This design was run with modified .lib files in place of the original ASAP7 PDK's. Gate delays, capacitances and power were changed (see the excerpt below), so these are not the results of the original ASAP7. The PDK's .lef, .gds and wire RC files are unchanged.

==> src/rtl/dut_pkg.sv <==
// Shared definitions for the radar rectangle reader: frame geometry,
// derived index widths, FSM state type and the frame-store pixel function.
package dut_pkg;

  localparam int unsigned IMG_ROWS  = 16;
  localparam int unsigned IMG_COLS  = 16;
  localparam int unsigned NUM_CH    = 4;
  localparam int unsigned PIX_W     = 8;

  localparam int unsigned ROW_W     = $clog2(IMG_ROWS);
  localparam int unsigned COL_W     = $clog2(IMG_COLS);
  localparam int unsigned CH_W      = $clog2(NUM_CH);
  localparam int unsigned CH_STRIDE = 37;

  typedef enum logic [1:0] {
    IDLE = 2'd0,
    READ = 2'd1,
    DONE = 2'd2
  } state_t;

  // Frame-store contents: (ch*37 + row*IMG_COLS + col) truncated to PIX_W.
  function automatic logic [PIX_W-1:0] pixel_value(
    input logic [CH_W-1:0]  ch,
    input logic [ROW_W-1:0] row,
    input logic [COL_W-1:0] col
  );
    logic [PIX_W-1:0] ch_term;
    logic [PIX_W-1:0] row_term;
    ch_term  = PIX_W'(PIX_W'(ch) * PIX_W'(CH_STRIDE));
    row_term = PIX_W'(PIX_W'(row) * PIX_W'(IMG_COLS));
    return PIX_W'(ch_term + row_term + PIX_W'(col));
  endfunction

endpackage

==> src/rtl/dut_pixel_rom.sv <==
// Read-only frame store with a registered output (one-cycle read latency).
//   clk, rst_n : clock, async active-low reset
//   ch/row/col : read address
//   data       : pixel at the address sampled on the previous edge
module dut_pixel_rom
  import dut_pkg::*;
(
  input  logic             clk,
  input  logic             rst_n,
  input  logic [CH_W-1:0]  ch,
  input  logic [ROW_W-1:0] row,
  input  logic [COL_W-1:0] col,
  output logic [PIX_W-1:0] data
);

  // Contents are a closed-form function, so the "ROM" is pure logic.
  always_ff @(posedge clk or negedge rst_n) begin
    if (!rst_n) data <= '0;
    else        data <= pixel_value(ch, row, col);
  end

endmodule

==> src/rtl/dut.sv <==
// Rectangle reader: on data_start latches two corners and a channel, then
// streams the enclosed pixels row-major, one per clock, marking the last
// one with data_end.
//   clk, rst_n          : clock, async active-low reset
//   row_idx1/col_idx1   : first corner
//   row_idx2/col_idx2   : second corner
//   channel_num         : channel to read
//   data_start          : request pulse (honoured only in IDLE)
//   data_end            : high with the last pixel
//   pixel_out           : streamed pixel, 0 when no pixel is presented
module dut
  import dut_pkg::*;
#(
  parameter int unsigned IMG_ROWS = dut_pkg::IMG_ROWS,
  parameter int unsigned IMG_COLS = dut_pkg::IMG_COLS,
  parameter int unsigned NUM_CH   = dut_pkg::NUM_CH,
  parameter int unsigned PIX_W    = dut_pkg::PIX_W
) (
  input  logic                        clk,
  input  logic                        rst_n,
  input  logic [$clog2(IMG_ROWS)-1:0] row_idx1,
  input  logic [$clog2(IMG_COLS)-1:0] col_idx1,
  input  logic [$clog2(IMG_ROWS)-1:0] row_idx2,
  input  logic [$clog2(IMG_COLS)-1:0] col_idx2,
  input  logic [$clog2(NUM_CH)-1:0]   channel_num,
  input  logic                        data_start,
  output logic                        data_end,
  output logic [PIX_W-1:0]            pixel_out
);

  localparam int unsigned RW    = $clog2(IMG_ROWS);
  localparam int unsigned CW    = $clog2(IMG_COLS);
  localparam int unsigned CHW   = $clog2(NUM_CH);
  localparam int unsigned CNT_W = $clog2(IMG_ROWS * IMG_COLS) + 1;

  state_t           state;
  logic [RW-1:0]    row_q;
  logic [CW-1:0]    col_q;
  logic [CW-1:0]    cmin_q;
  logic [CW-1:0]    cmax_q;
  logic [CHW-1:0]   ch_q;
  logic [CNT_W-1:0] cnt_q;
  logic [CNT_W-1:0] last_cnt_q;
  logic             issuing;
  logic             rom_vld;
  logic             rom_last;
  logic [PIX_W-1:0] rom_data;

  // Corner normalisation and pixel count straight from the inputs, so the
  // walk can be set up on the very edge that accepts the request.
  logic [RW-1:0]    rmin_c, rmax_c;
  logic [CW-1:0]    cmin_c, cmax_c;
  logic [RW:0]      nrows_c;
  logic [CW:0]      ncols_c;
  logic [CNT_W-1:0] total_c;
  logic             issue_last_c;

  always_comb begin
    rmin_c       = (row_idx1 < row_idx2) ? row_idx1 : row_idx2;
    rmax_c       = (row_idx1 < row_idx2) ? row_idx2 : row_idx1;
    cmin_c       = (col_idx1 < col_idx2) ? col_idx1 : col_idx2;
    cmax_c       = (col_idx1 < col_idx2) ? col_idx2 : col_idx1;
    nrows_c      = (RW+1)'(rmax_c - rmin_c) + (RW+1)'(1);
    ncols_c      = (CW+1)'(cmax_c - cmin_c) + (CW+1)'(1);
    total_c      = CNT_W'(CNT_W'(nrows_c) * CNT_W'(ncols_c));
    issue_last_c = issuing && (cnt_q == last_cnt_q);
  end

  dut_pixel_rom u_rom (
    .clk   (clk),
    .rst_n (rst_n),
    .ch    (ch_q),
    .row   (row_q),
    .col   (col_q),
    .data  (rom_data)
  );

  // FSM, address walk and output pipeline. READ spans address issue plus the
  // ROM drain cycle so that DONE coincides with the data_end cycle.
  always_ff @(posedge clk or negedge rst_n) begin
    if (!rst_n) begin
      state      <= IDLE;
      row_q      <= '0;
      col_q      <= '0;
      cmin_q     <= '0;
      cmax_q     <= '0;
      ch_q       <= '0;
      cnt_q      <= '0;
      last_cnt_q <= '0;
      issuing    <= 1'b0;
      rom_vld    <= 1'b0;
      rom_last   <= 1'b0;
      pixel_out  <= '0;
      data_end   <= 1'b0;
    end else begin
      rom_vld   <= (state == READ) && issuing;
      rom_last  <= (state == READ) && issue_last_c;
      pixel_out <= rom_vld ? rom_data : '0;
      data_end  <= rom_last;
      case (state)
        IDLE: begin
          if (data_start) begin
            row_q      <= rmin_c;
            col_q      <= cmin_c;
            cmin_q     <= cmin_c;
            cmax_q     <= cmax_c;
            ch_q       <= channel_num;
            cnt_q      <= '0;
            last_cnt_q <= total_c - CNT_W'(1);
            issuing    <= 1'b1;
            state      <= READ;
          end
        end
        READ: begin
          if (issuing) begin
            if (issue_last_c) begin
              issuing <= 1'b0;
            end else begin
              cnt_q <= cnt_q + CNT_W'(1);
              if (col_q == cmax_q) begin
                col_q <= cmin_q;
                row_q <= row_q + RW'(1);
              end else begin
                col_q <= col_q + CW'(1);
              end
            end
          end
          if (rom_last) state <= DONE;
        end
        DONE:    state <= IDLE;
        default: state <= IDLE;
      endcase
    end
  end

endmodule

==> config.mk <==
export PLATFORM = asap7
export DESIGN_NAME = dut
export DESIGN_NICKNAME = d
export VERILOG_FILES = /design/src/rtl/dut_pkg.sv /design/src/rtl/dut_pixel_rom.sv /design/src/rtl/dut.sv
export SDC_FILE = /design/constraint.sdc
export NUM_CORES = 1
export LEC_CHECK = 0
export BUFFER_PORTS_ARGS = -buffer_cell BUFx2_ASAP7_75t_R
export CORE_MARGIN = 1
export CORE_UTILIZATION = 68
export CORNER = TC
export CTS_BUF_LIST = BUFx2_ASAP7_75t_R BUFx4_ASAP7_75t_R BUFx8_ASAP7_75t_R
export CTS_CLUSTER_SIZE = 20
export DETAILED_ROUTE_END_ITERATION = 10
export PLACE_DENSITY = 0.95
export SYNTH_ARGS = -nofsm -noshare
export SYNTH_HDL_FRONTEND = slang
export SYNTH_SLANG_ARGS = --single-unit
export TC_NLDM_LIB_FILES = /design/modified/asap7sc7p5t_AO_RVT_TT_nldm_211120.lib /design/modified/asap7sc7p5t_INVBUF_RVT_TT_nldm_220122.lib /design/modified/asap7sc7p5t_OA_RVT_TT_nldm_211120.lib /design/modified/asap7sc7p5t_SIMPLE_RVT_TT_nldm_211120.lib /design/modified/asap7sc7p5t_SEQ_RVT_TT_nldm_220123.lib
==> constraint.sdc <==
# times in ps, capacitances in fF
create_clock -name clk -period 4790 [get_ports clk]
set_clock_uncertainty 15 [all_clocks]
set_input_delay 958 -clock clk [delete_from_list [all_inputs] [get_ports clk]]
set_output_delay 958 -clock clk [all_outputs]
set_load 0.5 [all_outputs]
==> asap7_excerpts/config.mk <==
# Excerpt of asap7/config.mk
# The design's config.mk overrides what is set with ?=.
export DONT_USE_CELLS          = *x1p*_ASAP7* *xp*_ASAP7*
export DONT_USE_CELLS          += SDF* ICG*
export MIN_ROUTING_LAYER       ?= M2
export MIN_CLK_ROUTING_LAYER   ?= M4
export MAX_ROUTING_LAYER       ?= M7
==> asap7_excerpts/tech.lef <==
# Excerpt of asap7/lef/asap7_tech_1x_201209.lef
LAYER M2
  TYPE ROUTING ;
  DIRECTION HORIZONTAL ;
  WIDTH 0.018 ;
  PITCH 0.045 0.036 ;
END M2
LAYER M3
  TYPE ROUTING ;
  DIRECTION VERTICAL ;
  PITCH 0.036 ;
  WIDTH 0.018 ;
END M3
LAYER M4
  TYPE ROUTING ;
  DIRECTION HORIZONTAL ;
  PITCH 0.048 ;
  WIDTH 0.024 ;
END M4
LAYER M5
  TYPE ROUTING ;
  DIRECTION VERTICAL ;
  PITCH 0.048 ;
  WIDTH 0.024 ;
END M5
LAYER M6
  TYPE ROUTING ;
  DIRECTION HORIZONTAL ;
  PITCH 0.064 ;
  WIDTH 0.032 ;
END M6
LAYER M7
  TYPE ROUTING ;
  DIRECTION VERTICAL ;
  PITCH 0.064 ;
  WIDTH 0.032 ;
  TYPE ROUTING ;
  DIRECTION VERTICAL ;
END M7
# Excerpt of asap7/lef/asap7sc7p5t_28_R_1x_220121a.lef
SITE asap7sc7p5t
  CLASS CORE ;
  SIZE 0.054 BY 0.270 ;
END asap7sc7p5t
==> asap7_excerpts/setRC.tcl <==
# Excerpt of asap7/setRC.tcl
# Resistance in kohm and capacitance in fF, per um of wire. Final timing uses extracted values instead.
set_layer_rc -layer M2 -resistance 4.62311E-02 -capacitance 1.84542E-01
set_layer_rc -layer M3 -resistance 3.63251E-02 -capacitance 1.53955E-01
set_layer_rc -layer M4 -resistance 2.03083E-02 -capacitance 1.89434E-01
set_layer_rc -layer M5 -resistance 1.93005E-02 -capacitance 1.71593E-01
set_layer_rc -layer M6 -resistance 1.18619E-02 -capacitance 1.76146E-01
set_layer_rc -layer M7 -resistance 1.25311E-02 -capacitance 1.47030E-01
set_wire_rc -signal -resistance 3.23151E-02 -capacitance 1.73323E-01
set_wire_rc -clock -resistance 5.13971E-02 -capacitance 1.44549E-01
==> asap7_excerpts/modified/cells.lib <==
/* modified .lib: these are not the original PDK's values */
/* Excerpt of the modified library that the flow read. Cells: for some kinds of gate, the type with
   the most instances after synthesis of run 1. It also covers part of the worst setup path after
   synthesis of run 1. Some of that path's arcs have their delay table, with only the index points
   near the path's slews and loads. Where several tables fit an arc's edges, the slowest sets its
   delay; tables that set no delay on this path are left out. Further tables are examples, with
   their first few index points only. Units and nominal conditions, the same in each file, are given
   once. Other cells, attributes and tables are omitted. */
/* /design/modified/asap7sc7p5t_AO_RVT_TT_nldm_211120.lib (modified) */
library (asap7sc7p5t_AO_RVT_TT_nldm_211120) {
  delay_model : table_lookup;
  capacitive_load_unit (1,ff);
  leakage_power_unit : "1pW";
  time_unit : "1ps";
  voltage_unit : "1V";
  nom_voltage : 0.7;
  lu_table_template (delay_template_7x7_x1) {
    variable_1 : input_net_transition;
    variable_2 : total_output_net_capacitance;
  }
  power_lut_template (power_template_7x7_x1) {
    variable_1 : input_transition_time;
    variable_2 : total_output_net_capacitance;
  }
  cell (AO21x1_ASAP7_75t_R) {
    area : 0.08748;
    leakage_power () {
      value : 47.3199;
    }
    pin (Y) {
      direction : output;
      function : "(A1 * A2) + (B)";
      internal_power () {
        related_pin : "B";
        when : "(!A1 * !A2)";
        rise_power (power_template_7x7_x1) {
          index_1 ("5, 10");
          index_2 ("0.72, 1.44");
          values ( \
            "0.118254, 0.122997", \
            "0.113387, 0.117862" \
          );
        }
      }
    }
    pin (A1) {
      direction : input;
      capacitance : 0.656109;
    }
    pin (A2) {
      direction : input;
      capacitance : 0.672624;
    }
    pin (B) {
      direction : input;
      capacitance : 0.67347;
    }
  }
  cell (AOI21x1_ASAP7_75t_R) {
    area : 0.11664;
    pin (Y) {
      direction : output;
      function : "(!A1 * !B) + (!A2 * !B)";
      timing () {
        related_pin : "B";
        timing_sense : negative_unate;
        timing_type : combinational;
        when : "(A1 * !A2)";
        cell_rise (delay_template_7x7_x1) {
          index_1 ("10, 20, 40, 80");
          index_2 ("0.36, 0.72, 1.44");
          values ( \
            "18.0332, 20.5697, 25.7254", \
            "22.8849, 26.041, 31.3654", \
            "29.4658, 33.5475, 40.7615", \
            "37.9839, 43.5729, 53.1715" \
          );
        }
      }
    }
    pin (A1) {
      direction : input;
      capacitance : 1.31277;
    }
    pin (A2) {
      direction : input;
      capacitance : 1.13668;
    }
    pin (B) {
      direction : input;
      capacitance : 1.33856;
    }
  }
}
/* /design/modified/asap7sc7p5t_INVBUF_RVT_TT_nldm_220122.lib (modified) */
library (asap7sc7p5t_INVBUF_RVT_TT_nldm_211120) {
  lu_table_template (delay_template_7x7_x1) {
    variable_1 : input_net_transition;
    variable_2 : total_output_net_capacitance;
  }
  cell (BUFx2_ASAP7_75t_R) {
    area : 0.0729;
    leakage_power () {
      value : 55.9347;
    }
    pin (Y) {
      direction : output;
      function : "A";
      timing () {
        related_pin : "A";
        timing_sense : positive_unate;
        timing_type : combinational;
        cell_fall (delay_template_7x7_x1) {
          index_1 ("5, 10, 20");
          index_2 ("1.44, 2.88, 5.76");
          values ( \
            "20.5006, 23.8846, 29.7264", \
            "22.3713, 25.7794, 31.6218", \
            "26.4561, 29.7692, 35.5372" \
          );
        }
      }
    }
    pin (A) {
      direction : input;
      capacitance : 0.464823;
    }
  }
  cell (INVx1_ASAP7_75t_R) {
    area : 0.04374;
    leakage_power () {
      value : 38.3691;
    }
    pin (Y) {
      direction : output;
      function : "!A";
      timing () {
        related_pin : "A";
        timing_sense : negative_unate;
        timing_type : combinational;
        cell_rise (delay_template_7x7_x1) {
          index_1 ("40, 80, 160");
          index_2 ("0.72, 1.44, 2.88");
          values ( \
            "24.3193, 32.0828, 43.766", \
            "32.6799, 43.5911, 60.0481", \
            "44.2761, 59.3723, 82.2446" \
          );
        }
      }
    }
    pin (A) {
      direction : input;
      capacitance : 0.539337;
    }
  }
}
/* /design/modified/asap7sc7p5t_OA_RVT_TT_nldm_211120.lib (modified) */
library (asap7sc7p5t_OA_RVT_TT_nldm_211120) {
  lu_table_template (delay_template_7x7_x1) {
    variable_1 : input_net_transition;
    variable_2 : total_output_net_capacitance;
  }
  cell (OA211x2_ASAP7_75t_R) {
    area : 0.11664;
    leakage_power () {
      value : 118.834;
    }
    pin (Y) {
      direction : output;
      function : "(A1 * B * C) + (A2 * B * C)";
    }
    pin (A1) {
      direction : input;
      capacitance : 0.507616;
    }
    pin (A2) {
      direction : input;
      capacitance : 0.537584;
    }
    pin (B) {
      direction : input;
      capacitance : 0.409564;
    }
    pin (C) {
      direction : input;
      capacitance : 0.420632;
    }
  }
  cell (OA21x2_ASAP7_75t_R) {
    area : 0.10206;
    pin (Y) {
      direction : output;
      function : "(A1 * B) + (A2 * B)";
      timing () {
        related_pin : "B";
        timing_sense : positive_unate;
        timing_type : combinational;
        when : "(A1 * !A2)";
        cell_rise (delay_template_7x7_x1) {
          index_1 ("40, 80, 160");
          index_2 ("1.44, 2.88");
          values ( \
            "50.3877, 56.777", \
            "60.8754, 67.4386", \
            "75.5293, 82.4035" \
          );
        }
      }
    }
    pin (A1) {
      direction : input;
      capacitance : 0.576871;
    }
    pin (A2) {
      direction : input;
      capacitance : 0.608287;
    }
    pin (B) {
      direction : input;
      capacitance : 0.59556;
    }
  }
}
/* /design/modified/asap7sc7p5t_SIMPLE_RVT_TT_nldm_211120.lib (modified) */
library (asap7sc7p5t_SIMPLE_RVT_TT_nldm_211120) {
  lu_table_template (delay_template_7x7_x1) {
    variable_1 : input_net_transition;
    variable_2 : total_output_net_capacitance;
  }
  power_lut_template (power_template_7x7_x1) {
    variable_1 : input_transition_time;
    variable_2 : total_output_net_capacitance;
  }
  cell (AND2x2_ASAP7_75t_R) {
    area : 0.08748;
    leakage_power () {
      value : 97.3609;
    }
    pin (Y) {
      direction : output;
      function : "(A * B)";
    }
    pin (A) {
      direction : input;
      capacitance : 0.488159;
    }
    pin (B) {
      direction : input;
      capacitance : 0.531585;
    }
  }
  cell (AND3x1_ASAP7_75t_R) {
    area : 0.08748;
    pin (Y) {
      direction : output;
      function : "(A * B * C)";
      timing () {
        related_pin : "C";
        timing_sense : positive_unate;
        timing_type : combinational;
        cell_fall (delay_template_7x7_x1) {
          index_1 ("40, 80, 160");
          index_2 ("0.72, 1.44, 2.88");
          values ( \
            "47.7988, 52.9456, 62.2658", \
            "61.7165, 67.1287, 76.4951", \
            "80.3285, 86.2472, 96.0243" \
          );
        }
      }
    }
    pin (A) {
      direction : input;
      capacitance : 0.595653;
    }
    pin (B) {
      direction : input;
      capacitance : 0.558545;
    }
    pin (C) {
      direction : input;
      capacitance : 0.557813;
    }
  }
  cell (FAx1_ASAP7_75t_R) {
    area : 0.20412;
    leakage_power () {
      value : 137.923;
    }
    pin (CON) {
      direction : output;
      function : "(!A * !B) + (!A * !CI) + (!B * !CI)";
      timing () {
        related_pin : "B";
        timing_sense : negative_unate;
        timing_type : combinational;
        when : "(!A * CI)";
        cell_rise (delay_template_7x7_x1) {
          index_1 ("10, 20, 40");
          index_2 ("0.72, 1.44, 2.88, 5.76");
          values ( \
            "41.8614, 52.9424, 74.6417, 117.349", \
            "47.8253, 59.0106, 80.7226, 123.646", \
            "59.6541, 71.0389, 92.754, 135.778" \
          );
        }
      }
    }
    pin (SN) {
      direction : output;
      function : "(A * B * !CI) + (A * !B * CI) + (!A * B * CI) + (!A * !B * !CI)";
    }
    pin (A) {
      direction : input;
      capacitance : 2.26543;
    }
    pin (B) {
      direction : input;
      capacitance : 2.47592;
    }
    pin (CI) {
      direction : input;
      capacitance : 1.85313;
    }
  }
  cell (NAND2x1_ASAP7_75t_R) {
    area : 0.08748;
    leakage_power () {
      value : 43.793;
    }
    pin (Y) {
      direction : output;
      function : "(!A) + (!B)";
      timing () {
        related_pin : "A";
        timing_sense : negative_unate;
        timing_type : combinational;
        cell_fall (delay_template_7x7_x1) {
          index_1 ("40, 80, 160");
          index_2 ("2.88, 5.76");
          values ( \
            "34.1963, 48.7771", \
            "43.1927, 60.7051", \
            "54.728, 77.8206" \
          );
        }
      }
    }
    pin (A) {
      direction : input;
      capacitance : 1.0793;
    }
    pin (B) {
      direction : input;
      capacitance : 1.07946;
    }
  }
  cell (NOR2x1_ASAP7_75t_R) {
    area : 0.08748;
    leakage_power () {
      value : 50.8789;
    }
    pin (Y) {
      direction : output;
      function : "(!A * !B)";
    }
    pin (A) {
      direction : input;
      capacitance : 1.22166;
    }
    pin (B) {
      direction : input;
      capacitance : 1.24096;
    }
  }
  cell (NOR3x1_ASAP7_75t_R) {
    area : 0.16038;
    pin (Y) {
      direction : output;
      function : "(!A * !B * !C)";
      timing () {
        related_pin : "B";
        timing_sense : negative_unate;
        timing_type : combinational;
        cell_fall (delay_template_7x7_x1) {
          index_1 ("20, 40, 80");
          index_2 ("0.72, 1.44, 2.88, 5.76");
          values ( \
            "16.8245, 19.6816, 24.9892, 35.3997", \
            "22.3593, 26.0296, 32.5861, 43.2285", \
            "29.9068, 35.1391, 43.5272, 57.3873" \
          );
        }
      }
    }
    pin (A) {
      direction : input;
      capacitance : 1.60532;
    }
    pin (B) {
      direction : input;
      capacitance : 1.55942;
    }
    pin (C) {
      direction : input;
      capacitance : 1.50694;
    }
  }
  cell (OR3x1_ASAP7_75t_R) {
    area : 0.08748;
    leakage_power () {
      value : 45.4418;
    }
    pin (Y) {
      direction : output;
      function : "(A) + (B) + (C)";
      timing () {
        related_pin : "A";
        timing_sense : positive_unate;
        timing_type : combinational;
        cell_rise (delay_template_7x7_x1) {
          index_1 ("5, 10, 20");
          index_2 ("0.72, 1.44");
          values ( \
            "17.6953, 21.7654", \
            "19.9239, 23.9864", \
            "23.7477, 27.82" \
          );
        }
      }
    }
    pin (A) {
      direction : input;
      capacitance : 0.727556;
    }
    pin (B) {
      direction : input;
      capacitance : 0.680266;
    }
    pin (C) {
      direction : input;
      capacitance : 0.680618;
    }
  }
  cell (TIEHIx1_ASAP7_75t_R) {
    area : 0.04374;
    leakage_power () {
      value : 0.719003;
    }
    pin (H) {
      direction : output;
      function : "1";
    }
  }
  cell (XNOR2x2_ASAP7_75t_R) {
    area : 0.16038;
    leakage_power () {
      value : 99.3455;
    }
    pin (Y) {
      direction : output;
      function : "(A * B) + (!A * !B)";
      timing () {
        related_pin : "A";
        timing_sense : negative_unate;
        timing_type : combinational;
        when : "!B";
        cell_fall (delay_template_7x7_x1) {
          index_1 ("40, 80");
          index_2 ("1.44, 2.88");
          values ( \
            "56.5924, 61.3352", \
            "65.14, 69.8649" \
          );
        }
      }
      internal_power () {
        related_pin : "B";
        when : "!A";
        rise_power (power_template_7x7_x1) {
          index_1 ("5, 10");
          index_2 ("1.44, 2.88");
          values ( \
            "0.445619, 0.452751", \
            "0.442016, 0.448853" \
          );
        }
      }
    }
    pin (A) {
      direction : input;
      capacitance : 1.23527;
    }
    pin (B) {
      direction : input;
      capacitance : 1.19424;
    }
  }
}
/* /design/modified/asap7sc7p5t_SEQ_RVT_TT_nldm_220123.lib (modified) */
library (asap7sc7p5t_SEQ_RVT_TT_nldm_220123) {
  lu_table_template (delay_template_7x7) {
    variable_1 : input_net_transition;
    variable_2 : total_output_net_capacitance;
  }
  power_lut_template (passive_power_template_7x1) {
    variable_1 : input_transition_time;
  }
  cell (DFFASRHQNx1_ASAP7_75t_R) {
    area : 0.37908;
    leakage_power () {
      value : 222.187;
    }
    pin (QN) {
      direction : output;
      function : "IQN";
      timing () {
        related_pin : "CLK";
        timing_sense : non_unate;
        timing_type : rising_edge;
        cell_rise (delay_template_7x7) {
          index_1 ("5, 10, 20");
          index_2 ("0.72, 1.44");
          values ( \
            "75.9033, 83.5794", \
            "78.4558, 86.1295", \
            "83.4218, 91.1211" \
          );
        }
      }
    }
    pin (CLK) {
      direction : input;
      capacitance : 0.467528;
      internal_power () {
        when : "(!D * !RESETN * !SETN * !QN)";
        rise_power (passive_power_template_7x1) {
          index_1 ("5, 10");
          values ( \
            "0.344448, 0.340699" \
          );
        }
      }
    }
    pin (D) {
      direction : input;
      capacitance : 0.567296;
    }
    pin (RESETN) {
      direction : input;
      capacitance : 0.747188;
    }
    pin (SETN) {
      direction : input;
      capacitance : 1.09024;
    }
    ff (IQN,IQNN) {
      clear : "!SETN";
      clocked_on : "CLK";
      next_state : "!D";
      preset : "!RESETN";
    }
  }
}
# results with the modified .lib
* The excerpt's cells in the synthesized netlist of run 1
** Instances and area
- INVx1 :: count 60, area of all instances 2.624 um^2
- DFFASRHQNx1 :: count 57, area of all instances 21.608 um^2
- AO21x1 :: count 36, area of all instances 3.149 um^2
- NAND2x1 :: count 35, area of all instances 3.062 um^2
- AND2x2 :: count 31, area of all instances 2.712 um^2
- XNOR2x2 :: count 29, area of all instances 4.651 um^2
- NOR2x1 :: count 27, area of all instances 2.362 um^2
- BUFx2 :: count 24, area of all instances 1.750 um^2
- AND3x1 :: count 23, area of all instances 2.012 um^2
- OA211x2 :: count 18, area of all instances 2.100 um^2
- OA21x2 :: count 18, area of all instances 1.837 um^2
- OR3x1 :: count 17, area of all instances 1.487 um^2
- AOI21x1 :: count 15, area of all instances 1.750 um^2
- FAx1 :: count 13, area of all instances 2.654 um^2
- NOR3x1 :: count 5, area of all instances 0.802 um^2
- TIEHIx1 :: count 1, area of all instances 0.044 um^2
- types not in the excerpt (25) :: count 98, area of all instances 13.632 um^2
- all cells :: count 507, area of all instances 68.234 um^2

* Slew, load and delay along the worst setup path after synthesis of run 1
OpenSTA, ideal clock, no wires.
** Start of the path
- Path kind :: input -> register
- Input arrival :: 958.0 ps
** Arcs
- BUFx2 :: timing arc A->Y, transitions fall->fall, slew at the input 0.0 ps, fanout 6, load capacitance 5.04 fF, cell delay 26.4 ps
- OA21x2 :: timing arc A1->Y, transitions fall->fall, slew at the input 23.6 ps, fanout 3, load capacitance 2.88 fF, cell delay 55.0 ps
- OAI21x1 :: timing arc A1->Y, transitions fall->rise, slew at the input 28.0 ps, fanout 8, load capacitance 5.99 fF, cell delay 66.2 ps
- AOI211x1 :: timing arc A2->Y, transitions rise->fall, slew at the input 103.0 ps, fanout 3, load capacitance 2.66 fF, cell delay 94.2 ps
- OAI21x1 :: timing arc A2->Y, transitions fall->rise, slew at the input 109.2 ps, fanout 9, load capacitance 7.39 fF, cell delay 105.6 ps
- FAx1 :: timing arc CI->CON, transitions rise->fall, slew at the input 144.1 ps, fanout 1, load capacitance 1.17 fF, cell delay 85.5 ps
- FAx1 :: timing arc CON->SN, transitions fall->rise, slew at the input 105.2 ps, fanout 1, load capacitance 0.46 fF, cell delay 54.3 ps
- BUFx2 :: timing arc A->Y, transitions rise->rise, slew at the input 90.6 ps, fanout 9, load capacitance 6.74 fF, cell delay 53.2 ps
- AND2x2 :: timing arc A->Y, transitions rise->rise, slew at the input 38.6 ps, fanout 3, load capacitance 3.70 fF, cell delay 59.3 ps
- NAND2x1 :: timing arc A->Y, transitions rise->fall, slew at the input 42.9 ps, fanout 2, load capacitance 3.69 fF, cell delay 39.0 ps
- AOI22x1 :: timing arc A2->Y, transitions fall->rise, slew at the input 53.9 ps, fanout 2, load capacitance 2.62 fF, cell delay 58.2 ps
- XNOR2x2 :: timing arc A->Y, transitions rise->fall, slew at the input 70.4 ps, fanout 1, load capacitance 2.48 fF, cell delay 66.5 ps
- FAx1 :: timing arc B->CON, transitions fall->rise, slew at the input 21.5 ps, fanout 2, load capacitance 2.80 fF, cell delay 80.4 ps
- FAx1 :: timing arc CON->SN, transitions rise->fall, slew at the input 129.8 ps, fanout 1, load capacitance 0.54 fF, cell delay 49.6 ps
- INVx1 :: timing arc A->Y, transitions fall->rise, slew at the input 67.9 ps, fanout 1, load capacitance 2.47 fF, cell delay 50.9 ps
- FAx1 :: timing arc B->CON, transitions rise->fall, slew at the input 59.4 ps, fanout 2, load capacitance 2.39 fF, cell delay 80.1 ps
- INVx1 :: timing arc A->Y, transitions fall->rise, slew at the input 96.0 ps, fanout 1, load capacitance 1.39 fF, cell delay 45.9 ps
- MAJx2 :: timing arc B->Y, transitions rise->rise, slew at the input 53.8 ps, fanout 5, load capacitance 5.68 fF, cell delay 90.5 ps
- NOR3x1 :: timing arc B->Y, transitions rise->fall, slew at the input 61.9 ps, fanout 2, load capacitance 2.05 fF, cell delay 34.2 ps
- AND3x1 :: timing arc C->Y, transitions fall->fall, slew at the input 52.1 ps, fanout 1, load capacitance 1.34 fF, cell delay 56.5 ps
- AOI21x1 :: timing arc B->Y, transitions fall->rise, slew at the input 24.5 ps, fanout 1, load capacitance 0.60 fF, cell delay 26.6 ps
- OA21x2 :: timing arc B->Y, transitions rise->rise, slew at the input 44.7 ps, fanout 1, load capacitance 0.41 fF, cell delay 47.0 ps
- OA211x2 :: timing arc B->Y, transitions rise->rise, slew at the input 16.0 ps, fanout 1, load capacitance 0.57 fF, cell delay 46.6 ps
** At the end point
- Data arrival time :: 2329.6 ps
- Required time :: 4734.4 ps
- Path slack :: 2404.7 ps

# results with the modified .lib
==> run_results.csv, run 1 <==
group,metric,value,unit
run,drv_cap,0,
timing,max_clock_freq,411.3,MHz
placed_design,routabilityCongestion,0.5732,
placed_design,place_inst,644,
worst_setup_path,reg2reg_to,"u_rom.data[7]$_DFF_PN0_",
timing,setup_tns,0,ps
synthesis,ys.flop_type,"DFFASRHQNx1",
clock_network,h-tree-depth,3,
timing,rsz0062_at_grt,"no",
floorplanning,num_rows,36,
worst_setup_path,cp_slowest_cell,"FAx1",
pwr,power.density,1441,nW/µm²
synthesis,ys_ff_latch,57,
worst_setup_path,critPathMaxFanout,9,
timing,fin_crit_sh,0.5076,
route,drt-pass1-iter-count,3,
timing,slew_headroom,0.3782,
synthesis,synth_top_cell_area_share,0.3167,
route,drt-wirelength-per-cell,1.795,µm
synthesis,yosys.area.top_type,"DFFASRHQNx1",
clock_network,cts_buffers,9,
timing,period_minus_slack,2431,ps
placed_design,port_buffers,29,
min_path,min_path_type,"flip-flop to flip-flop",
timing,tightest_slew,199.0,ps
worst_setup_path,cpPeakStageDelay,159,ps
pwr,p_clk_frac,0.074,
worst_setup_path,worstReg2RegStart,"ch_q[1]$_DFFE_PN0P_",
synthesis,yosys-top-cells-area,"DFFASRHQNx1 (32%), XNOR2x2 (6.8%), AO21x1 (4.6%)",
synthesis,syn_area,68.23,µm²
cells_and_area,nets,617,
global_routing,grt_pass1_vias,4524,
pwr,power_switching_share,0.3895,
placed_design,dp_hpwl,957.3,µm
clock_network,holdBufCountCts,0,
worst_setup_path,path_buf_inv,6,
synthesis,avgSynthCellArea,0.1346,µm²
worst_setup_path,r2r_cells,10,
pwr,p_sw,41.87,µW
synthesis,async_reset_ff_frac,1.000,
worst_setup_path,worstPathRequired,4832,ps
route,route.antenna.remaining_nets,0,
cells_and_area,layout-drive-gt1-share,0.3288,
clock_network,clockBufferDepth,2,
timing,hold_viol_final,0,
clock_network,cts_root_buffer,"BUFx2",
worst_setup_path,end_kind,"flip-flop",
synthesis,postSynthCellCount,507,
pwr,vdd_drop_max,0.0005819,V
worst_setup_path,cp-endpoint,"last_cnt_q[7]$_DFFE_PN0P_",
pwr,p_seq_frac,0.344,
clock_network,cts.sinks,57,
cells_and_area,area_delta_synth_final,9.338,%
pwr,power.internal,65.60,µW
route,drcViolationCount,0,
timing,setup_viol,0,
pwr,comb_power_share,0.582,
cells_and_area,fin_util,0.7683,
worst_setup_path,cp.depth,24,
worst_setup_path,rrSetupSlack,3892,ps
worst_setup_path,worst-setup-path-type,"input port to flip-flop",
floorplanning,dieArea,144.4,µm²
worst_setup_path,crit_family,"adder cells",
global_routing,grt_pass1_wl,2.002,mm
cells_and_area,diodes,0,
worst_setup_path,worstPathCellList,"BUFx2 > INVx1 > AOI22x1 > OAI21x1 > AOI211x1 > OAI21x1 > FAx1 > BUFx3 > AND2x2 > XNOR2x2 > XNOR2x2 > XOR2x2 > FAx1 > INVx1 > FAx1 > INVx1 > FAx1 > INVx1 > MAJx2 > NOR3x1 > AND3x1 > AOI21x1 > OA21x2 > OA211x2",
worst_setup_path,startpoint,"row_idx1[3]",
synthesis,yosysSeqAreaShare,0.3167,
floorplanning,coreArea,97.10,µm²
synthesis,yosysWarnings,1,
pwr,leakage,0.02883,µW
global_routing,grt.total_usage,0.1025,
floorplanning,num_io_pins,30,
clock_network,tritoncts,"done",
route,routed_wl,1.183,mm
clock_network,cts_resized,0,
worst_setup_path,startpoint_type,"input port",
floorplanning,dieHeight,12.02,µm
outcome,status,"complete, no violations",
worst_setup_path,crit_arrival,2473,ps
clock_network,cts_setup_buffers,0,
cells_and_area,n_fill_cell,473,
floorplanning,die_x,12.02,µm
synthesis,synth.distinct_cells,41,
route,drt_iter0_drc,124,
route,vias,4726,
timing,report.final.slew_viol_count,0,
cells_and_area,layout.cells.non_filler,659,
route,vias_per_cell,7.171,
floorplanning,initial_core_util,0.7027,
clock_network,clkTransAtPathRegs,33,ps
global_routing,grt-ovfl-total,0,
global_routing,grt_max_degree,58,
clock_network,insertion_delay,68,ps
## how the worst min path moves through the flow
stage / end / depth (start not counted) / from / slack [ps]
detailed placement: pixel_out[0]$_DFF_PN0_ / 1 / u_rom.data[0]$_DFF_PN0_ / 59
global route: pixel_out[2]$_DFF_PN0_ / 1 / u_rom.data[2]$_DFF_PN0_ / 58
finish: pixel_out[0]$_DFF_PN0_ / 1 / u_rom.data[0]$_DFF_PN0_ / 56
global placement: pixel_out[0]$_DFF_PN0_ / 1 / u_rom.data[0]$_DFF_PN0_ / 59
CTS: pixel_out[0]$_DFF_PN0_ / 1 / u_rom.data[0]$_DFF_PN0_ / 57
floorplan: pixel_out[0]$_DFF_PN0_ / 1 / u_rom.data[0]$_DFF_PN0_ / 58
## synthesized netlist by cell type (all sizes together), types with 5 or more instances
cell type / instances
OA21: 18
AND2: 32
OA211: 18
AND4: 8
NAND2: 35
OR2: 9
AND3: 24
AOI21: 15
MAJ: 5
OAI21: 13
NOR2: 27
OA31: 7
INV: 62
NOR3: 5
DFFASRHQN: 57
OR4: 6
BUF: 26
XNOR2: 29
FA: 13
AO21: 37
XOR2: 16
OR3: 17
## cells in the final DEF, fill, tap and decap left out, types with 4 or more instances in the layout
master	instances
INVx1	60
DFFASRHQNx1	57
TIEHIx1	57
BUFx2	38
AO21x1	36
NAND2x1	35
AND2x2	31
XNOR2x2	29
NOR2x1	27
AND3x1	23
OA21x2	18
OA211x2	18
OR3x1	17
XOR2x2	16
AOI21x1	15
OAI21x1	13
FAx1	13
OR2x2	9
OA31x2	7
AND4x1	7
OR4x1	6
BUFx3	6
MAJx2	5
NOR3x1	5
AOI22x1	4
AO221x1	4
AOI221x1	4
## cells by family (layout without fill, tap and decap cells)
family          after synthesis  count (layout)  synth area share
simple gates                169             169            0.2323
other cells                   1              57         0.0006410
xor+xnor                     45              45            0.1058
compound gates              129             129            0.2261
fa+ha+maj                    18              18           0.04850
buf+inv                      88             112           0.07009
flops                        57              57            0.3167
## registers in the layout, indices dropped and copies added, names as in the netlist
register / cells
cmax_q: 4
data_end: 1
ch_q: 2
pixel_out: 8
col_q: 4
rom_vld: 1
last_cnt_q: 8
issuing: 1
rom_last: 1
state: 2
row_q: 4
cmin_q: 4
u_rom.data: 8
cnt_q: 9
## layer usage
layer / global-route usage / routed length [µm] / vias to the layer above
M4: 0.02498 / 117 / 29
M7: 0 / 0 / -
M1: - / - / 1780
M6: 0 / 0 / 0
M5: 0.02694 / 30 / 0
M2: 0.2147 / 383 / 2619
M3: 0.2302 / 652 / 298
## power by group through the flow
| stage | sequential (µW) | clock [µW] | combinational [µW] |
|---|---|---|---|
| after CTS | 37.0 | 8.02 | 62.5 |
| after floorplan | 34.5 | 0 | 59.5 |
| after global placement | 37.4 | 0 | 60.8 |
| after detailed placement | 37.6 | 0 | 62.2 |
| final | 37.0 | 7.94 | 62.6 |
| after global routing | 37.5 | 8.50 | 65.1 |
## per-stage QoR
| stage | instance area [µm²] | power (µW) | setup WS, ps | hold WS (ps) |
|---|---|---|---|---|
| 2_1_floorplan | 70.68 | 94.06 | 2405 | 58.11 |
| 3_3_place_gp | 73.44 | 98.21 | 2357 | 58.76 |
| 3_5_place_dp | 73.44 | 99.84 | 2301 | 59.14 |
| 4_1_cts | 74.61 | 107.4 | 2372 | 56.51 |
| 5_1_grt | 74.61 | 111.0 | 2309 | 58.10 |
| 6_report | 74.61 | 107.5 | 2359 | 55.77 |
## area by class of cell
type                            instances  area (µm²)  share of cell area
Clock buffer                            9      0.6561            0.008794
Sequential cell                        57       21.61              0.2896
Clock inverter                          6      0.5103            0.006840
Timing Repair Buffer                   35       2.639             0.03537
Tie cell                               57       2.493             0.03342
Multi-Input combinational cell        361       41.80              0.5603
Inverter                               62       2.799             0.03752
Tap cell                               72       2.100             0.02814
Power figures use the tool's default switching activity.
==> run 2: changes to the inputs <==
--- a/config.mk
+++ b/config.mk
@@ -7,12 +7,12 @@
 export LEC_CHECK = 0
 export BUFFER_PORTS_ARGS = -buffer_cell BUFx2_ASAP7_75t_R
 export CORE_MARGIN = 1
-export CORE_UTILIZATION = 68
+export CORE_UTILIZATION = 57
 export CORNER = TC
 export CTS_BUF_LIST = BUFx2_ASAP7_75t_R BUFx4_ASAP7_75t_R BUFx8_ASAP7_75t_R
 export CTS_CLUSTER_SIZE = 20
 export DETAILED_ROUTE_END_ITERATION = 10
-export PLACE_DENSITY = 0.95
+export PLACE_DENSITY = 0.88
 export SYNTH_ARGS = -nofsm -noshare
 export SYNTH_HDL_FRONTEND = slang
 export SYNTH_SLANG_ARGS = --single-unit
==> constraint.sdc (replaced) <==
# times in ps, capacitances in fF
create_clock -name clk -period 1960 [get_ports clk]
set_clock_uncertainty 15 [all_clocks]
set_input_delay 392 -clock clk [delete_from_list [all_inputs] [get_ports clk]]
set_output_delay 392 -clock clk [all_outputs]
set_load 0.5 [all_outputs]
# results with the modified .lib
==> run 2 against run 1 <==
Compared with the run above: sequential share of layout area decreased by 0.22 points; sequential power increased by 140%; worst hold slack improved by 2.4 ps; combinational power increased by 140%.
==> run_results.csv, run 2 (synthesis results as in run 1) <==
group,metric,value,unit
clock_network,insertion_delay,69,ps
cells_and_area,top_register,"cnt_q",
route,vias,4627,
cells_and_area,n_fill_cell,576,
pwr,power_switching_share,0.3819,
min_path,min_path_type,"flip-flop to flip-flop",
cells_and_area,largest_reg_flops,9,
floorplanning,num_rows,40,
placed_design,routabilityCongestion,0.5548,
cells_and_area,final_cell_area,75.19,µm²
pwr,power.density,3543,nW/µm²
timing,period_minus_slack,1847,ps
clock_network,holdBufCountCts,0,
floorplanning,dieArea,167.5,µm²
cells_and_area,layout_common_cells,"INVx1 (60), DFFASRHQNx1 (57), TIEHIx1 (57)",
placed_design,postPlaceCellArea,73.67,µm²
cells_and_area,diodes,0,
timing,hold_viol_final,0,
global_routing,grt-ovfl-total,0,
floorplanning,num_io_pins,30,
timing,tightest_slew,208.7,ps
floorplanning,die_x,12.94,µm
cells_and_area,layout-drive-gt1-share,0.3299,
outcome,status,"complete, no violations",
timing,fin_ws,112.7,ps
cells_and_area,nets,617,
worst_setup_path,worstPathRequired,2001,ps
pwr,p_clk_frac,0.090,
global_routing,grt_pass1_wl,1.916,mm
global_routing,grt.total_usage,0.08670,
placed_design,port_buffers,29,
route,drt-pass1-iter-count,4,
pwr,p_sw,101.7,µW
worst_setup_path,startpoint_type,"input port",
floorplanning,coreArea,117.8,µm²
route,drt_iter0_drc,94,
run,drv_cap,0,
pwr,power.internal,164.7,µW
floorplanning,dieHeight,12.94,µm
route,drt-wirelength-per-cell,1.738,µm
clock_network,h-tree-depth,3,
floorplanning,initial_core_util,0.5792,
cells_and_area,regArea,21.61,µm²
timing,report.final.slew_viol_count,0,
clock_network,cts_root_buffer,"BUFx4",
worst_setup_path,critPathMaxFanout,9,
worst_setup_path,crit_arrival,1888,ps
clock_network,cts_buffers,9,
pwr,comb_power_share,0.571,
clock_network,cts_resized,0,
pwr,leakage,0.02905,µW
route,route.antenna.remaining_nets,0,
pwr,vdd_drop_max,0.002027,V
timing,slew_headroom,0.3478,
clock_network,cts_setup_buffers,0,
timing,max_clock_freq,541.3,MHz
worst_setup_path,end_kind,"flip-flop",
global_routing,grt_pass1_vias,4300,
cells_and_area,area_delta_synth_final,10.19,%
clock_network,clockBufferDepth,2,
clock_network,tritoncts,"done",
placed_design,dp_hpwl,926.6,µm
clock_network,cts.sinks,57,
placed_design,pre_cts_ws,41.69,ps
timing,fin_crit_sh,0.9425,
cells_and_area,multiInputGateArea,41.80,µm²
clock_network,clkTransAtPathRegs,23,ps
cells_and_area,final_common_cell,"INVx1",
timing,setup_tns,0,ps
timing,rsz0062_at_grt,"no",
global_routing,grt_max_degree,58,
timing,setup_viol,0,
route,drcViolationCount,0,
route,vias_per_cell,6.927,
pwr,p_seq_frac,0.339,
worst_setup_path,worst-setup-path-type,"input port to flip-flop",
route,routed_wl,1.161,mm
==> run 2: cell count changes in the layout (fill, tap and decap cells not counted) <==
cell   previous run  this run
INVx6             0         1
INVx3             3         2
BUFx4             0        10
BUFx2            38        29
INVx2             0         1
INVx5             2         0
INVx4             3         4
==> run 2: final timing paths <==
check,end,cells past startpoint,slack [ps],from
max,last_cnt_q[7]$_DFFE_PN0P_,24,113,row_idx1[3]
min,pixel_out[0]$_DFF_PN0_,1,58,u_rom.data[0]$_DFF_PN0_
max reg2reg,u_rom.data[7]$_DFF_PN0_,10,1069,col_q[1]$_DFFE_PN0P_
min reg2reg,pixel_out[0]$_DFF_PN0_,1,58,u_rom.data[0]$_DFF_PN0_
max in group asynchronous,u_rom.data[2]$_DFF_PN0_,2,1543,rst_n
min in group asynchronous,last_cnt_q[6]$_DFFE_PN0P_,2,330,rst_n
==> run 2: worst max-delay path: stages <==
cell	delay [ps]
BUFx2	24
INVx1	49
AOI22x1	48
OAI21x1	64
AOI211x1	105
OAI21x1	118
FAx1	154
BUFx3	50
AND2x2	59
XNOR2x2	57
XNOR2x2	39
XOR2x2	51
FAx1	78
INVx1	41
FAx1	56
INVx1	40
FAx1	88
INVx1	44
MAJx2	101
NOR3x1	31
AND3x1	63
AOI21x1	24
OA21x2	45
OA211x2	63
==> run 2: per-layer routing <==
metal / wire length, µm / vias up / track usage
M3: 638 / 243 / 0.1920
M1: - / 1781 / -
M5: 27 / 0 / 0.02299
M4: 108 / 30 / 0.02178
M2: 386 / 2573 / 0.1849
M7: 0 / - / 0
M6: 0 / 0 / 0
==> run 2: power groups by stage <==
stage | Combinational [µW] | Clock (µW) | Sequential, µW
3_3_place_gp | 149 | 0 | 91.4
3_5_place_dp | 152 | 0 | 91.8
6_report | 152 | 23.9 | 90.4
2_1_floorplan | 145 | 0 | 84.4
4_1_cts | 152 | 23.9 | 90.5
5_1_grt | 158 | 25.0 | 91.7
==> run 2: stage by stage <==
| stage | std cells | power (µW) | utilization | hold slack (ps) |
|---|---|---|---|---|
| final | 668 | 266.4 | 0.6382 | 58.14 |
| after global routing | 668 | 275.0 | 0.6382 | 60.25 |
| after CTS | 668 | 266.5 | 0.6382 | 59.07 |
| after detailed placement | 652 | 243.6 | 0.6254 | 59.89 |
| after global placement | 652 | 240.3 | 0.6254 | 58.63 |
| after floorplan | 563 | 229.8 | - | 58.11 |
==> run 2: layout make-up <==
class,count,share of cell area
Clock buffer,10,0.01357
Sequential cell,57,0.2874
Tap cell,80,0.03103
Inverter,62,0.03723
Timing Repair Buffer,35,0.03510
Clock inverter,6,0.006593
Tie cell,57,0.03316
Multi-Input combinational cell,361,0.5559
==> run 3: changes to the inputs <==
--- a/config.mk
+++ b/config.mk
@@ -7,12 +7,12 @@
 export LEC_CHECK = 0
 export BUFFER_PORTS_ARGS = -buffer_cell BUFx2_ASAP7_75t_R
 export CORE_MARGIN = 1
-export CORE_UTILIZATION = 57
+export CORE_UTILIZATION = 50
 export CORNER = TC
 export CTS_BUF_LIST = BUFx2_ASAP7_75t_R BUFx4_ASAP7_75t_R BUFx8_ASAP7_75t_R
 export CTS_CLUSTER_SIZE = 20
 export DETAILED_ROUTE_END_ITERATION = 10
-export PLACE_DENSITY = 0.88
+export PLACE_DENSITY = 0.77
 export SYNTH_ARGS = -nofsm -noshare
 export SYNTH_HDL_FRONTEND = slang
 export SYNTH_SLANG_ARGS = --single-unit
==> constraint.sdc (replaced) <==
# times in ps, capacitances in fF
create_clock -name clk -period 1765 [get_ports clk]
set_clock_uncertainty 15 [all_clocks]
set_input_delay 353 -clock clk [delete_from_list [all_inputs] [get_ports clk]]
set_output_delay 353 -clock clk [all_outputs]
set_load 0.5 [all_outputs]
# results with the modified .lib
==> run 3 against run 2 <==
Compared with the run above: setup slack worse by 51 ps; sequential share of layout area is 0.23 points lower; final cell count is 1.3% higher; combinational power is 11% higher; largest cell class unchanged; cell area is 0.81% higher.
==> run_results.csv, run 3 (synthesis results as in run 1) <==
group,metric,value,unit
cells_and_area,layout-drive-gt1-share,0.3356,
route,drcViolationCount,0,
floorplanning,num_io_pins,30,
global_routing,grtUsagem2,0.1732,
floorplanning,dieArea,187.2,µm²
route,drt_iter0_drc,67,
floorplanning,coreArea,131.7,µm²
clock_network,cts_buffers,9,
timing,fin_crit_sh,0.9649,
worst_setup_path,worstPathRequired,1806,ps
global_routing,gr-usage-m4,0.01976,
cells_and_area,diodes,0,
run,drv_cap,0,
global_routing,grt_max_degree,58,
clock_network,cts_setup_buffers,0,
pwr,leakage,0.02941,µW
clock_network,cts_root_buffer,"BUFx4",
min_path,min_path_type,"flip-flop to flip-flop",
timing,period_minus_slack,1703,ps
cells_and_area,top_register,"cnt_q",
clock_network,cts_resized,0,
clock_network,insertion_delay,68,ps
floorplanning,num_rows,42,
placed_design,port_buffers,29,
route,routed_wl,1.163,mm
cells_and_area,layout.cells.non_filler,677,
timing,report.final.slew_viol_count,0,
worst_setup_path,worst-setup-path-type,"input port to flip-flop",
timing,tightest_slew,221.3,ps
timing,worst_hold_slack,58.17,ps
worst_setup_path,startpoint_type,"input port",
placed_design,dp_hpwl,918.2,µm
timing,setup_viol,0,
timing,hold_viol_final,0,
clock_network,cts.sinks,57,
global_routing,grt_pass1_wl,1.972,mm
route,vias_per_cell,6.901,
cells_and_area,largest_reg_flops,9,
route,wl_m4,101,µm
global_routing,use_m3,0.1642,
cells_and_area,nets,623,
timing,max_clock_freq,587.2,MHz
worst_setup_path,critPathMaxFanout,7,
cells_and_area,n_fill_cell,679,
route,route.m3.wl,606,µm
floorplanning,dieHeight,13.68,µm
floorplanning,die_x,13.68,µm
worst_setup_path,crit_arrival,1744,ps
clock_network,tritoncts,"done",
route,route.antenna.remaining_nets,0,
timing,setup_tns,0,ps
cells_and_area,final_common_cell,"INVx1",
clock_network,clockBufferDepth,2,
clock_network,h-tree-depth,3,
global_routing,grt-ovfl-total,0,
placed_design,routabilityCongestion,0.5688,
cells_and_area,area_delta_synth_final,11.09,%
timing,rsz0062_at_grt,"no",
clock_network,holdBufCountCts,0,
route,drt-pass1-iter-count,3,
pwr,power.density,3885,nW/µm²
route,drt-wirelength-per-cell,1.718,µm
worst_setup_path,end_kind,"flip-flop",
global_routing,grt.total_usage,0.07789,
global_routing,grt_pass1_vias,4412,
pwr,vdd_drop_max,0.001450,V
cells_and_area,layout_common_cells,"INVx1 (60), DFFASRHQNx1 (57), TIEHIx1 (57)",
global_routing,busiest_layer,"M2",
outcome,status,"complete, no violations",
placed_design,place_inst,662,
route,m2Wirelength,426,µm
route,vias,4672,
clock_network,clkTransAtPathRegs,22,ps
timing,slew_headroom,0.3084,
floorplanning,initial_core_util,0.5183,
run 3: path summary, 6_finish.rpt:
path                                          from                        end  slack [ps]  cells past startpoint
setup / recovery                       row_idx2[2]  last_cnt_q[7]$_DFFE_PN0P_          62                     24
hold / removal             u_rom.data[0]$_DFF_PN0_     pixel_out[0]$_DFF_PN0_          58                      1
setup reg to reg               ch_q[1]$_DFFE_PN0P_    u_rom.data[7]$_DFF_PN0_         895                     10
hold reg to reg            u_rom.data[0]$_DFF_PN0_     pixel_out[0]$_DFF_PN0_          58                      1
max in group asynchronous                    rst_n          rom_vld$_DFF_PN0_        1381                      2
min in group asynchronous                    rst_n       cnt_q[8]$_DFFE_PN0P_         291                      2
run 3: power by group:
part           total, µW  leakage (µW)  switching, µW  internal, µW
clock               25.5      0.000882           14.5          10.9
combinational        169        0.0209           77.0          91.5
sequential           100       0.00759           20.5          79.9
run 3: layer usage:
layer / share of wire / vias up
M4: 0.087 / 29
M1: - / 1791
M3: 0.52 / 250
M7: 0 / -
M6: 0 / 0
M5: 0.023 / 0
M2: 0.37 / 2602
run 3: area by class of cell:
cell class	instances	area, µm²	area share
inverter	62	2.799	0.03693
tie	57	2.493	0.03289
clock inverter	6	0.5103	0.006732
timing repair buffer	41	3.164	0.04174
tap	84	2.449	0.03231
sequential	57	21.61	0.2851
multi-input combinational	361	41.86	0.5522
clock buffer	9	0.9185	0.01212
run 3: worst max-delay path, cell delays in order:
cell,delay (ps)
BUFx2,25
INVx1,34
NAND2x1,40
MAJx2,63
BUFx3,32
AND4x2,82
OAI21x1,37
FAx1,166
AND2x4,103
XNOR2x2,45
XNOR2x2,50
XOR2x2,52
FAx1,79
INVx1,38
FAx1,56
INVx1,41
FAx1,88
INVx1,40
MAJx2,93
NOR3x1,31
AND3x1,60
AOI21x1,24
OA21x2,46
OA211x2,63
run 3: per-stage QoR:
stage                     total power (µW)  instance area [µm²]    util  setup slack, ps
after floorplan                      255.2                70.76       -            6.885
after global placement               267.8                74.37  0.5649            21.18
after detailed placement             270.5                74.37  0.5649           -16.14
after CTS                            295.1                75.80  0.5757            51.52
after global routing                 305.1                75.80  0.5757            2.675
final                                294.5                75.80  0.5757            61.88
